## src/rtl/conv_pkg.sv

```systemverilog
// Shared definitions for the convolution back end: datapath width,
// scheduler state encoding and the unsigned saturating adder.
package conv_pkg;

   localparam int DATA_W = 12;

   typedef enum logic [1:0] {
      IDLE  = 2'd0,
      ABS_X = 2'd1,
      ABS_Y = 2'd2,
      OUT   = 2'd3
   } state_t;

   // Unsigned add that clamps to all-ones instead of wrapping.
   function automatic logic [DATA_W-1:0] sat_add_u(input logic [DATA_W-1:0] a,
                                                   input logic [DATA_W-1:0] b);
      logic [DATA_W:0] sum;
      sum = {1'b0, a} + {1'b0, b};
      return sum[DATA_W] ? {DATA_W{1'b1}} : sum[DATA_W-1:0];
   endfunction

endpackage

```

## src/rtl/sobel_abs_sched_if.sv

```systemverilog
// Bundle of the scheduler's streaming handshakes and the shared Abs port.
// slave is the scheduler side, master is the surrounding pipeline.
interface sobel_abs_sched_if;
   import conv_pkg::*;

   logic              in_valid;
   logic              in_ready;
   logic [DATA_W-1:0] gx;
   logic [DATA_W-1:0] gy;
   logic [DATA_W-1:0] abs_in;
   logic [DATA_W-1:0] abs_out;
   logic              out_valid;
   logic              out_ready;
   logic [DATA_W-1:0] out_mag;
   logic              out_eol;
   logic              out_eof;
   logic              busy;

   modport slave (
      input  in_valid, gx, gy, abs_out, out_ready,
      output in_ready, abs_in, out_valid, out_mag, out_eol, out_eof, busy
   );

   modport master (
      output in_valid, gx, gy, abs_out, out_ready,
      input  in_ready, abs_in, out_valid, out_mag, out_eol, out_eof, busy
   );

endinterface

```

## src/rtl/pix_counter.sv

```systemverilog
// Column/row position counter for a raster stream. Advances on inc_i and
// reports whether the current position is the end of a row or of a frame.
module pix_counter #(
   parameter int IMG_W = 640,
   parameter int IMG_H = 480
) (
   input  logic clk,
   input  logic rst_n,
   input  logic inc_i,
   output logic eol_o,
   output logic eof_o
);

   localparam int CW = (IMG_W > 1) ? $clog2(IMG_W) : 1;
   localparam int RW = (IMG_H > 1) ? $clog2(IMG_H) : 1;
   localparam logic [CW-1:0] COL_LAST = CW'(IMG_W - 1);
   localparam logic [RW-1:0] ROW_LAST = RW'(IMG_H - 1);

   logic [CW-1:0] col_q, col_d;
   logic [RW-1:0] row_q, row_d;

   assign eol_o = (col_q == COL_LAST);
   assign eof_o = eol_o && (row_q == ROW_LAST);

   // Next position: column wraps into a row step, last row wraps the frame.
   always_comb begin
      col_d = col_q;
      row_d = row_q;
      if (inc_i) begin
         if (eol_o) begin
            col_d = '0;
            row_d = (row_q == ROW_LAST) ? '0 : row_q + 1'b1;
         end else begin
            col_d = col_q + 1'b1;
         end
      end
   end

   // Position registers.
   always_ff @(posedge clk or negedge rst_n) begin
      if (!rst_n) begin
         col_q <= '0;
         row_q <= '0;
      end else begin
         col_q <= col_d;
         row_q <= row_d;
      end
   end

endmodule

```

## src/rtl/sobel_abs_sched.sv

```systemverilog
// Sequences each (Gx, Gy) pair through one shared external Abs unit and
// emits the saturated magnitude |Gx|+|Gy| tagged with row/frame end flags.
module sobel_abs_sched
   import conv_pkg::*;
#(
   parameter int IMG_W = 640,
   parameter int IMG_H = 480
) (
   input  logic             clk,
   input  logic             rst_n,
   sobel_abs_sched_if.slave bus
);

   state_t            state_q, state_d;
   logic [DATA_W-1:0] gx_q, gx_d;
   logic [DATA_W-1:0] gy_q, gy_d;
   logic [DATA_W-1:0] ax_q, ax_d;
   logic [DATA_W-1:0] mag_q, mag_d;
   logic              eol_q, eol_d;
   logic              eof_q, eof_d;
   logic              cnt_inc;
   logic              cnt_eol;
   logic              cnt_eof;

   pix_counter #(
      .IMG_W (IMG_W),
      .IMG_H (IMG_H)
   ) u_pix_counter (
      .clk   (clk),
      .rst_n (rst_n),
      .inc_i (cnt_inc),
      .eol_o (cnt_eol),
      .eof_o (cnt_eof)
   );

   // Gy is the last operand used, so outside ABS_X the Abs input simply
   // keeps showing gy_q, which also reads 0 straight out of reset.
   assign bus.abs_in    = (state_q == ABS_X) ? gx_q : gy_q;
   assign bus.in_ready  = (state_q == IDLE);
   assign bus.out_valid = (state_q == OUT);
   assign bus.busy      = (state_q != IDLE);
   assign bus.out_mag   = mag_q;
   assign bus.out_eol   = eol_q && (state_q == OUT);
   assign bus.out_eof   = eof_q && (state_q == OUT);

   // Next-state and datapath capture for the four-step pixel sequence.
   always_comb begin
      state_d = state_q;
      gx_d    = gx_q;
      gy_d    = gy_q;
      ax_d    = ax_q;
      mag_d   = mag_q;
      eol_d   = eol_q;
      eof_d   = eof_q;
      cnt_inc = 1'b0;
      case (state_q)
         IDLE: begin
            if (bus.in_valid) begin
               gx_d    = bus.gx;
               gy_d    = bus.gy;
               state_d = ABS_X;
            end
         end
         ABS_X: begin
            ax_d    = bus.abs_out;
            state_d = ABS_Y;
         end
         ABS_Y: begin
            mag_d   = sat_add_u(ax_q, bus.abs_out);
            eol_d   = cnt_eol;
            eof_d   = cnt_eof;
            state_d = OUT;
         end
         OUT: begin
            if (bus.out_ready) begin
               cnt_inc = 1'b1;
               state_d = IDLE;
            end
         end
         default: state_d = IDLE;
      endcase
   end

   // State and datapath registers.
   always_ff @(posedge clk or negedge rst_n) begin
      if (!rst_n) begin
         state_q <= IDLE;
         gx_q    <= '0;
         gy_q    <= '0;
         ax_q    <= '0;
         mag_q   <= '0;
         eol_q   <= 1'b0;
         eof_q   <= 1'b0;
      end else begin
         state_q <= state_d;
         gx_q    <= gx_d;
         gy_q    <= gy_d;
         ax_q    <= ax_d;
         mag_q   <= mag_d;
         eol_q   <= eol_d;
         eof_q   <= eof_d;
      end
   end

endmodule

```

## src/flat_wrapper.sv

```systemverilog
// flat-port wrapper written by rule: the top's interface ports become plain ports
module sobel_abs_sched_flat import conv_pkg::*;
#(
   parameter int IMG_W = 640,
   parameter int IMG_H = 480
)
  (clk, rst_n, bus_in_valid, bus_gx, bus_gy, bus_abs_out, bus_out_ready, bus_in_ready, bus_abs_in, bus_out_valid, bus_out_mag, bus_out_eol, bus_out_eof, bus_busy);
  sobel_abs_sched_if bus_i ();
  input  logic clk;
  input  logic rst_n;
  input wire logic [$bits(bus_i.in_valid)-1:0] bus_in_valid;
  input wire logic [$bits(bus_i.gx)-1:0] bus_gx;
  input wire logic [$bits(bus_i.gy)-1:0] bus_gy;
  input wire logic [$bits(bus_i.abs_out)-1:0] bus_abs_out;
  input wire logic [$bits(bus_i.out_ready)-1:0] bus_out_ready;
  output wire logic [$bits(bus_i.in_ready)-1:0] bus_in_ready;
  output wire logic [$bits(bus_i.abs_in)-1:0] bus_abs_in;
  output wire logic [$bits(bus_i.out_valid)-1:0] bus_out_valid;
  output wire logic [$bits(bus_i.out_mag)-1:0] bus_out_mag;
  output wire logic [$bits(bus_i.out_eol)-1:0] bus_out_eol;
  output wire logic [$bits(bus_i.out_eof)-1:0] bus_out_eof;
  output wire logic [$bits(bus_i.busy)-1:0] bus_busy;
  assign bus_i.in_valid = bus_in_valid;
  assign bus_i.gx = bus_gx;
  assign bus_i.gy = bus_gy;
  assign bus_i.abs_out = bus_abs_out;
  assign bus_i.out_ready = bus_out_ready;
  assign bus_in_ready = bus_i.in_ready;
  assign bus_abs_in = bus_i.abs_in;
  assign bus_out_valid = bus_i.out_valid;
  assign bus_out_mag = bus_i.out_mag;
  assign bus_out_eol = bus_i.out_eol;
  assign bus_out_eof = bus_i.out_eof;
  assign bus_busy = bus_i.busy;
  sobel_abs_sched #(.IMG_W(IMG_W), .IMG_H(IMG_H)) u_core (.clk(clk), .rst_n(rst_n), .bus(bus_i));
endmodule
```

## config.mk

```make
export PLATFORM = ihp-sg13g2
export DESIGN_NAME = sobel_abs_sched_flat
export DESIGN_NICKNAME = d
export VERILOG_FILES = /design/src/rtl/conv_pkg.sv /design/src/rtl/sobel_abs_sched_if.sv /design/src/rtl/pix_counter.sv /design/src/rtl/sobel_abs_sched.sv /design/src/flat_wrapper.sv
export SDC_FILE = /design/constraint.sdc
export NUM_CORES = 1
export LEC_CHECK = 0
export BUFFER_PORTS_ARGS = -buffer_cell sg13g2_buf_2
export CAP_MARGIN = 40
export CORE_AREA = 25 25 186 125
export DETAILED_ROUTE_END_ITERATION = 16
export DIE_AREA = 0 0 211 150
export GPL_TIMING_DRIVEN = 1
export HOLD_SLACK_MARGIN = 0.02
export PLACE_DENSITY = 0.69
export SKIP_CTS_REPAIR_TIMING = 1
export SLEW_MARGIN = 10
export SYNTH_ARGS = -nofsm -noshare
export SYNTH_HDL_FRONTEND = slang
export SYNTH_HIERARCHICAL = 1
export SYNTH_SLANG_ARGS = --single-unit
```

## constraint.sdc

```tcl
create_clock -name clk -period 3.9 [get_ports clk]
set_input_delay 0.78 -clock clk [delete_from_list [all_inputs] [get_ports clk]]
set_output_delay 0.78 -clock clk [all_outputs]
set_load 0.05 [all_outputs]
```

==> results of run 1 <==
## worst max-delay path, delay by kind of cell, from the launching register on
kind,cells,cell delay [ps]
buffers and inverters,2,390
flip-flops,1,250
AND/OR/NAND/NOR,1,270
multiplexers,1,190
## through the flow
| stage | std cells | hold WS [ps] | util (%) |
|---|---|---|---|
| floorplan | 354 | 256.0 | - |
| global placement | 438 | 268.8 | 47.12 |
| detailed placement | 438 | 271.7 | 47.12 |
| CTS | 464 | 277.1 | 52.19 |
| global route | 464 | 288.3 | 52.19 |
| finish | 464 | 276.6 | 52.19 |
## kinds of logic (layout without fill, tap and decap cells)
group                  Yosys count  count (layout)
multiplexers                    52              52
flip-flops                      71              71
AO/OA/AOI/OAI                   40              40
XOR/XNOR                        29              29
AND/OR/NAND/NOR                140             140
buffers and inverters           22             132
## cell type report
type | instances | area share, %
clock inverters | 9 | 0.5958
repair buffers | 98 | 10.15
flip-flops and latches | 71 | 42.30
inverters | 8 | 0.5296
multi-input cells | 261 | 37.31
clock buffers | 17 | 9.113
## sequential cells by signal (all words and copies together), names as in the netlist
register / cells
u_core/eof_q: 1
u_core/u_pix_counter/row_q: 9
u_core/bus.out_mag: 12
u_core/u_pix_counter/col_q: 10
u_core/state_q: 2
u_core/gy_q: 12
u_core/ax_q: 12
u_core/eol_q: 1
u_core/gx_q: 12
## metal layers
| metal | vias up | routed length [um] | part of all wire, % |
|---|---|---|---|
| Metal5 | - | 0 | 0 |
| Metal4 | 0 | 235 | 1.9 |
| Metal3 | 54 | 6516 | 51 |
| Metal2 | 1378 | 5928 | 47 |
| Metal1 | 1525 | - | - |
## Yosys cell counts, types with 2 or more instances
| cell | count | share of area, % |
|---|---|---|
| dfrbpq_1 | 71 | 51 |
| mux2_1 | 51 | 14 |
| nand2_1 | 34 | 3.6 |
| o21ai_1 | 22 | 2.9 |
| xnor2_1 | 22 | 4.7 |
| nor2_1 | 21 | 2.2 |
| nand3_1 | 19 | 2.5 |
| nand4_1 | 15 | 2.4 |
| a21oi_1 | 11 | 1.5 |
| and2_1 | 9 | 1.2 |
| buf_1 | 8 | 0.85 |
| inv_1 | 8 | 0.64 |
| nor3_1 | 7 | 0.93 |
| xor2_1 | 7 | 1.5 |
| nand2b_1 | 5 | 0.66 |
| nor4_1 | 4 | 0.64 |
| nor4_2 | 4 | 1.3 |
| or2_1 | 4 | 0.53 |
| a22oi_1 | 3 | 0.48 |
| and3_1 | 3 | 0.56 |
| buf_16 | 3 | 2.0 |
| nor2b_1 | 3 | 0.40 |
| or3_1 | 3 | 0.56 |
| a21o_1 | 2 | 0.37 |
| a221oi_1 | 2 | 0.42 |
| and4_1 | 2 | 0.42 |
| buf_8 | 2 | 0.69 |
| nor2_2 | 2 | 0.32 |
| or4_1 | 2 | 0.42 |
## worst min-delay path by stage
stage                                                    startpoint                                         to  cells after the start
after global placement    u_core/u_pix_counter/col_q[4]$_DFFE_PN0P_  u_core/u_pix_counter/col_q[4]$_DFFE_PN0P_                      1
after floorplan           u_core/u_pix_counter/col_q[4]$_DFFE_PN0P_  u_core/u_pix_counter/col_q[4]$_DFFE_PN0P_                      1
after CTS                 u_core/u_pix_counter/col_q[4]$_DFFE_PN0P_  u_core/u_pix_counter/col_q[4]$_DFFE_PN0P_                      1
after global routing      u_core/u_pix_counter/col_q[4]$_DFFE_PN0P_  u_core/u_pix_counter/col_q[4]$_DFFE_PN0P_                      1
after detailed placement  u_core/u_pix_counter/col_q[4]$_DFFE_PN0P_  u_core/u_pix_counter/col_q[4]$_DFFE_PN0P_                      1
final                     u_core/u_pix_counter/col_q[4]$_DFFE_PN0P_  u_core/u_pix_counter/col_q[4]$_DFFE_PN0P_                      1
## report_power, final
| part | internal (uW) | switching (uW) |
|---|---|---|
| combinational | 450 | 631 |
| clock | 620 | 254 |
| sequential | 1360 | 138 |
| total | 2430 | 1020 |
==> reports/qor.csv, run 1 <==
stage,metric,value,unit
global_route,antenna_found_initial,0,
critical_path,critPathRequiredTime,3120,ps
final_layout,antenna_cells_inserted,0,
critical_path,r2r_cells,9,
die,dieWidth,211,um
synth,syn_area_per_cell,19.34,um2
final_layout,final_nets,497,
synth,synth_compound_area_share,5.644,%
sta,slew_headroom,89.00,%
drt,avgViaCountPerCell,6.373,
die,coreArea,15760,um2
cts,htreeDepth,4,
cts,clk_latency,300,ps
drt,drc,0,
drt,drt_wl_total,12680,um
min_path,min_path_type,flop to flop,
synth,synth_top_flop_cell,dfrbpq_1,
critical_path,crit_chain,nand2b_1 -> buf_1 -> mux2_1 -> buf_2,
synth,synthXorXnorAreaFrac,6.149,%
outcome,outcome,"finished, violations left",
critical_path,r2r_setup_slack,2250,ps
cts,clock-sinks,71,
die,nWellTaps,0,
global_route,grt_max_degree,17,
sta,fmax,458.3,MHz
sta,period_share,55.95,%
sta,fin_tns_setup,0,ps
synth,yosysWarnings,5,
global_route,grt_pass1_vias,3116,
final_layout,final_layout_size_suffix_gt1_share,20.26,%
sta,rsz0062_at_grt,no,
synth,synth-simple-area-share,19.22,%
cts,path_clk_slew,30,ps
critical_path,cpMaxStageDelayCell,nand2b_1,
critical_path,r2r_end,u_core/bus.out_mag[8]$_DFFE_PN0P_,
critical_path,critPathMaxStageDelay,270,ps
critical_path,endpoint,bus_abs_in[6],
critical_path,endpoint_kind,output port,
die,dieHeight,150,um
sta,drv_slew,0,
place,dpl.hpwl,10030,um
drt,num_vias,2957,
place,portBuffers,68,
final_layout,final_common_cell,dfrbpq_1,
global_route,grtUsagemetal4,0.07150,%
cts,clock_path_buffers,2,
cts,numCtsBuffers,17,
critical_path,crit_type,flop to output port,
die,boundaryPins,69,
die,initial_core_util,43.45,%
place,placed_cell_area,7425,um2
sta,fin_skew,11.80,ps
cts,tritoncts,done,
global_route,busiest_layer,Metal2,
drt,ant_nets,0,
power,peakVddDrop,5654,uV
final_layout,mostFrequentLayoutCells,"71 x dfrbpq_1, 68 x buf_2, 51 x mux2_1",
sta,setup_violations,0,
critical_path,worstPathMaxFanout,7,
global_route,overflow,0,
global_route,metal2_usage,12.17,%
synth,ys_seq_area_share,50.81,%
critical_path,start_kind,flop,
final_layout,fillers,841,
final_layout,final_area,8223,um2
place,post-place-ws,1648,ps
drt,drtIter0Drc,148,
critical_path,arrival,1400,ps
job,drv_cap,0,
global_route,grt_pass1_wl,20120,um
die,rows,26,
outcome,violations,max-fanout violations,
drt,dr.pass1.iters,4,
synth,ys_ff_latch,71,
place,gp_congestion,0.5482,
global_route,use_metal3,10.39,%
synth,synth_mux_area_share,13.81,%
global_route,grt_util_all_layers,5.611,%
final_layout,multi_input_comb_area,3068,um2
critical_path,crit_start,u_core/state_q[0]$_DFFE_PN0P_,
power,powerDensity,420.1,nW/um2
cts,ctsRootBufferMaster,buf_8,
die,dieArea,31650,um2
drt,wl_per_cell,27.33,um
synth,syn_nets,394,
sta,min_period,2182,ps
final_layout,area_delta_synth_final,20.12,%
power,leakagePower,0.5350,uW
critical_path,reg2reg_from,u_core/ax_q[1]$_DFFE_PN0P_,
synth,synth_cell_types,34,
synth,netlist_area,6846,um2
synth,synth_cells,354,
synth,synth_comb_area_leader,simple AND/OR/NAND/NOR gates,
sta,worstMarginPinSlew,275.7,ps
sta,finalHoldViolations,0,
final_layout,regArea,3478,um2
sta,drv_fanout,1,
power,power,3454,uW
sta,setup_slack,1718,ps
Note: power is estimated with default switching activity, not from simulation.
==> run 2, diff against run 1 <==
- PLACE_DENSITY: 0.69 -> 0.72
- clock period: 3.9 -> 1.9 ns (I/O delays scaled with it)
==> reports/qor.csv, run 2 (synthesis results as in run 1) <==
stage,metric,value,unit
power,power,7098,uW
critical_path,crit_start,u_core/state_q[1]$_DFFE_PN0P_,
power,switching_share,29.69,%
power,power_frac_comb,31.3,%
global_route,grt_pass1_wl,20430,um
drt,drc,0,
global_route,grt_pass1_vias,3110,
place,post-place-ws,93.48,ps
place,portBuffers,68,
cts,path_clk_slew,30,ps
critical_path,endpoint_kind,output port,
critical_path,cpMaxStageDelayCell,buf_1,
global_route,overflow,0,
global_route,antenna_found_initial,0,
sta,min_period,1746,ps
power,leakagePower,0.5288,uW
drt,drtIter0Drc,168,
drt,wl_per_cell,28.06,um
power,clockPowerShare,25.2,%
sta,drv_slew,0,
final_layout,final_common_cell,dfrbpq_1,
cts,numCtsBuffers,17,
place,dpl.hpwl,10270,um
drt,dr.pass1.iters,4,
place,gp_congestion,0.5426,
critical_path,start_kind,flop,
drt,ant_nets,0,
job,drv_cap,0,
sta,drv_fanout,1,
final_layout,regArea,3478,um2
critical_path,critPathRequiredTime,1520,ps
critical_path,crit_type,flop to output port,
cts,clk_latency,290,ps
die,nWellTaps,0,
die,dieWidth,211,um
min_path,min_path_type,flop to flop,
final_layout,final_area,8256,um2
global_route,grt_max_degree,17,
drt,avgViaCountPerCell,6.291,
sta,setup_slack,153.9,ps
final_layout,utilization,52.40,%
critical_path,worstPathMaxFanout,8,
critical_path,r2r_cells,10,
critical_path,path_buf_inv,2,
final_layout,multi_input_comb_area,3068,um2
die,rows,26,
critical_path,r2r_setup_slack,260,ps
sta,fmax,572.7,MHz
final_layout,final_layout_size_suffix_gt1_share,20.51,%
die,dieArea,31650,um2
outcome,violations,max-fanout violations,
drt,num_vias,2944,
cts,ctsRootBufferMaster,buf_8,
cts,htreeDepth,4,
die,dieHeight,150,um
global_route,grt_util_all_layers,5.691,%
sta,setup_violations,0,
power,p_int,4990,uW
cts,clock-sinks,71,
final_layout,fillers,866,
critical_path,arrival,1370,ps
die,initial_core_util,43.45,%
critical_path,reg2reg_from,u_core/ax_q[4]$_DFFE_PN0P_,
place,placed_cell_area,7457,um2
sta,finalHoldViolations,0,
power,powerDensity,859.8,nW/um2
cts,clock_path_buffers,2,
sta,rsz0062_at_grt,no,
sta,fin_skew,7.906,ps
critical_path,endpoint,bus_abs_in[9],
power,switching_power,2108,uW
critical_path,crit_chain,nand2b_1 -> buf_1 -> mux2_1 -> buf_2,
critical_path,cp_top_family,buffers and inverters,
power,p_seq_share,43.5,%
die,boundaryPins,69,
final_layout,mostFrequentLayoutCells,"71 x dfrbpq_1, 70 x buf_2, 51 x mux2_1",
final_layout,area_delta_synth_final,20.59,%
outcome,outcome,"finished, violations left",
sta,period_share,91.90,%
sta,slew_headroom,85.60,%
final_layout,antenna_cells_inserted,0,
cts,tritoncts,done,
critical_path,r2r_end,u_core/bus.out_mag[5]$_DFFE_PN0P_,
sta,fin_tns_setup,0,ps
critical_path,critPathMaxStageDelay,260,ps
sta,worstMarginPinSlew,361.2,ps
die,coreArea,15760,um2
critical_path,path_depth,4,
power,peakVddDrop,8535,uV
drt,drt_wl_total,13130,um
final_layout,final_nets,501,
-- run 2: cell types whose count changed in the layout (fill, tap and decap cells not counted), sizes merged --
cell	previous run	this run
buf	115	119
-- run 2: worst min path at each step --
stage / from / to / slack (ps) / cells past startpoint
5_1_grt: bus_gx[8] / u_core/gx_q[8]$_DFFE_PN0P_ / 260 / 2
3_5_place_dp: u_core/u_pix_counter/row_q[3]$_DFFE_PN0P_ / u_core/u_pix_counter/row_q[3]$_DFFE_PN0P_ / 270 / 1
4_1_cts: bus_gy[3] / u_core/gy_q[3]$_DFFE_PN0P_ / 260 / 2
3_3_place_gp: u_core/u_pix_counter/col_q[4]$_DFFE_PN0P_ / u_core/u_pix_counter/col_q[4]$_DFFE_PN0P_ / 270 / 1
6_report: u_core/u_pix_counter/row_q[3]$_DFFE_PN0P_ / u_core/u_pix_counter/row_q[3]$_DFFE_PN0P_ / 270 / 1
2_1_floorplan: u_core/u_pix_counter/col_q[4]$_DFFE_PN0P_ / u_core/u_pix_counter/col_q[4]$_DFFE_PN0P_ / 260 / 1
-- run 2: area by class of cell --
class | count | area share [%]
Clock buffer | 17 | 9.077
Multi-Input combinational cell | 261 | 37.16
Sequential cell | 71 | 42.13
Timing Repair Buffer | 102 | 10.51
Inverter | 8 | 0.5275
Clock inverter | 9 | 0.5934
-- run 2: power by group through the flow --
stage / clock, uW / combinational [uW] / sequential, uW
finish: 1790 / 2220 / 3090
global placement: 0 / 2160 / 3080
global route: 1890 / 2400 / 3150
floorplan: 0 / 1610 / 3170
detailed placement: 0 / 2220 / 3110
CTS: 1820 / 2230 / 3100
-- run 2: routing by layer --
| layer | global-route usage, % | vias to the layer above | share of wire (%) | routed length, um |
|---|---|---|---|---|
| Metal1 | - | 1536 | - | - |
| Metal2 | 13.60 | 1364 | 51 | 6733 |
| Metal3 | 9.620 | 41 | 47 | 6215 |
| Metal4 | 0.02860 | 3 | 1.4 | 182 |
| Metal5 | 0 | - | 0.023 | 3 |
-- run 2: metrics by stage --
| stage | hold WS [ps] | cells |
|---|---|---|
| after global routing | 257.0 | 468 |
| after CTS | 259.0 | 468 |
| final | 274.9 | 468 |
| after floorplan | 256.0 | 354 |
| after detailed placement | 271.8 | 442 |
| after global placement | 270.8 | 442 |
==> run 3, diff against run 2 <==
- CORE_AREA: 25 25 186 125 -> 25 25 181 122
- DIE_AREA: 0 0 211 150 -> 0 0 206 147
- PLACE_DENSITY: 0.72 -> 0.73
- SYNTH_HIERARCHICAL: 1 -> unset
==> reports/qor.csv, run 3 <==
stage,metric,value,unit
die,boundaryPins,69,
die,dieArea,30280,um2
global_route,grt_max_degree,17,
global_route,overflow,0,
sta,fmax,582.1,MHz
global_route,grt_pass1_vias,2953,
sta,fin_tns_setup,0,ps
final_layout,final_common_cell,dfrbpq_1,
cts,clk_latency,290,ps
die,coreArea,14700,um2
outcome,outcome,"finished, violations left",
cts,path_clk_slew,30,ps
synth,syn_area_per_cell,19.24,um2
final_layout,fillers,804,
cts,numCtsBuffers,17,
drt,drtIter0Drc,133,
final_layout,layout.cells.non_filler,446,
sta,min_period,1718,ps
final_layout,antenna_cells_inserted,0,
sta,setup_violations,0,
die,dieHeight,147,um
drt,num_vias,2684,
drt,dr.pass1.iters,4,
min_path,min_path_type,input port to flop,
drt,avgViaCountPerCell,6.018,
synth,synth_top_area_share,53.64,%
synth,yosysTopAreaCell,dfrbpq_1,
drt,drt_wl_total,12080,um
synth,ys_seq_area_share,53.64,%
sta,finalHoldViolations,0,
sta,rsz0062_at_grt,no,
power,leakagePower,0.4741,uW
sta,slew_headroom,87.45,%
cts,htreeDepth,4,
synth,yosysWarnings,1,
place,gp_congestion,0.5292,
power,powerDensity,884.4,nW/um2
critical_path,start_kind,flop,
drt,ant_nets,0,
critical_path,endpoint_kind,output port,
critical_path,worstPathMaxFanout,8,
synth,ys_ff_latch,71,
sta,setup_slack,182.0,ps
sta,drv_slew,0,
critical_path,crit_type,flop to output port,
global_route,grt_pass1_wl,19110,um
critical_path,cp_top_family,buffers and inverters,
synth,synthTopCellsByArea,"dfrbpq_1 54%, mux2_1 13%, xnor2_1 6.0%",
critical_path,cpMostUsedCell,buf_2,
outcome,violations,max-fanout violations,
drt,drc,0,
cts,ctsRootBufferMaster,buf_8,
place,post-place-ws,96.75,ps
sta,drv_fanout,1,
sta,fin_skew,9.538,ps
critical_path,critPathRequiredTime,1520,ps
critical_path,path_buf_inv,2,
final_layout,mostFrequentLayoutCells,"71 x dfrbpq_1, 69 x buf_2, 45 x mux2_1",
global_route,antenna_found_initial,0,
final_layout,final_layout_size_suffix_gt1_share,19.96,%
die,initial_core_util,44.12,%
synth,synth_top_flop_cell,dfrbpq_1,
synth,netlist_area,6485,um2
die,rows,25,
cts,tritoncts,done,
critical_path,arrival,1340,ps
place,dp_cells,420,
die,nWellTaps,0,
cts,clock_path_buffers,2,
sta,fin_hold_ws,263.3,ps
power,peakVddDrop,6590,uV
drt,wl_per_cell,27.09,um
sta,period_share,90.42,%
place,portBuffers,68,
sta,worstMarginPinSlew,314.6,ps
die,dieWidth,206,um
final_layout,area_delta_synth_final,23.08,%
job,drv_cap,0,
critical_path,critPathMaxStageDelay,300,ps
synth,synth_common_cells,"71 x dfrbpq_1, 45 x mux2_1, 27 x xnor2_1, 22 x inv_1",
synth,syn_nets,377,
synth,yosysMostFrequentCell,dfrbpq_1,
cts,clock-sinks,71,
final_layout,final_nets,479,
synth,synth_cells,337,
place,dpl.hpwl,9310,um
global_route,grt_util_all_layers,5.588,%
synth,synth_cell_types,30,
critical_path,crit_chain,nand2b_1 -> buf_2 -> mux2_1 -> buf_2,
critical_path,cpMaxStageDelayCell,nand2b_1,
run 3: changes by cell type in the layout (fill, tap and decap cells not counted), moves of 8 or more:
cell,before,now
a22oi_1,3,12
inv_1,17,31
nand2_1,34,20
nand3_1,19,11
nand4_1,15,3
nor2_1,21,13
run 3: cell type report:
| cell class | count | area [um2] | area share [%] |
|---|---|---|---|
| Clock buffer | 17 | 749.3 | 9.388 |
| Timing Repair Buffer | 96 | 821.9 | 10.30 |
| Clock inverter | 9 | 48.99 | 0.6138 |
| Inverter | 22 | 119.8 | 1.500 |
| Sequential cell | 71 | 3478 | 43.58 |
| Multi-Input combinational cell | 231 | 2763 | 34.62 |
run 3: through the flow:
step                      instance area (um2)  util, %  power (uW)
after floorplan                          6485        -        4701
after global placement                   7183    48.88        5226
after detailed placement                 7183    48.88        5285
after CTS                                7982    54.31        7119
after global routing                     7982    54.31        7414
final                                    7982    54.31        7059
run 3: logic make-up after synthesis:
group	after synthesis	share of synthesized area [%]
and+or+nand+nor	92	12.76
DFF	71	53.64
AOI/OAI and AO/OA	57	8.891
muxes	46	12.90
xor gates and xnor gates	36	8.059
buffers and inverters	35	3.750
run 3: power by group:
group | total [uW] | switching (uW) | internal [uW]
Sequential | 3080 | 268 | 2810
Combinational | 2170 | 1260 | 914
Clock | 1800 | 529 | 1270
run 3: routing by layer:
metal / track usage (%) / routed length [um] / vias up
Metal4: 0 / 125 / 0
Metal3: 9.666 / 5763 / 39
Metal5: 0 / 0 / -
Metal2: 13.02 / 6195 / 1212
Metal1: - / - / 1433
run 3: final timing paths:
check,start,end,slack (ps),cells past startpoint
worst max-delay path,u_core.state_q[0]$_DFFE_PN0P_,bus_abs_in[9],180,4
worst min-delay path,bus_out_ready,u_core.state_q[0]$_DFFE_PN0P_,260,2
worst max register to register,u_core.ax_q[4]$_DFFE_PN0P_,u_core.bus.out_mag[8]$_DFFE_PN0P_,310,10
worst min register to register,u_core.u_pix_counter.row_q[4]$_DFFE_PN0P_,u_core.u_pix_counter.row_q[4]$_DFFE_PN0P_,280,1
max in group asynchronous,rst_n,u_core.bus.out_mag[3]$_DFFE_PN0P_,1030,3
min in group asynchronous,rst_n,u_core.u_pix_counter.col_q[8]$_DFFE_PN0P_,310,1
run 3: worst register-to-register path, stage delays in order, from the launching register on:
cell and delay, ps:
dfrbpq_1 260, o21ai_1 90, a21oi_1 130, and2_1 140
nor2b_1 120, o21ai_1 110, and2_2 130, o21ai_1 50
nand3_1 150, buf_1 180, a22oi_1 110
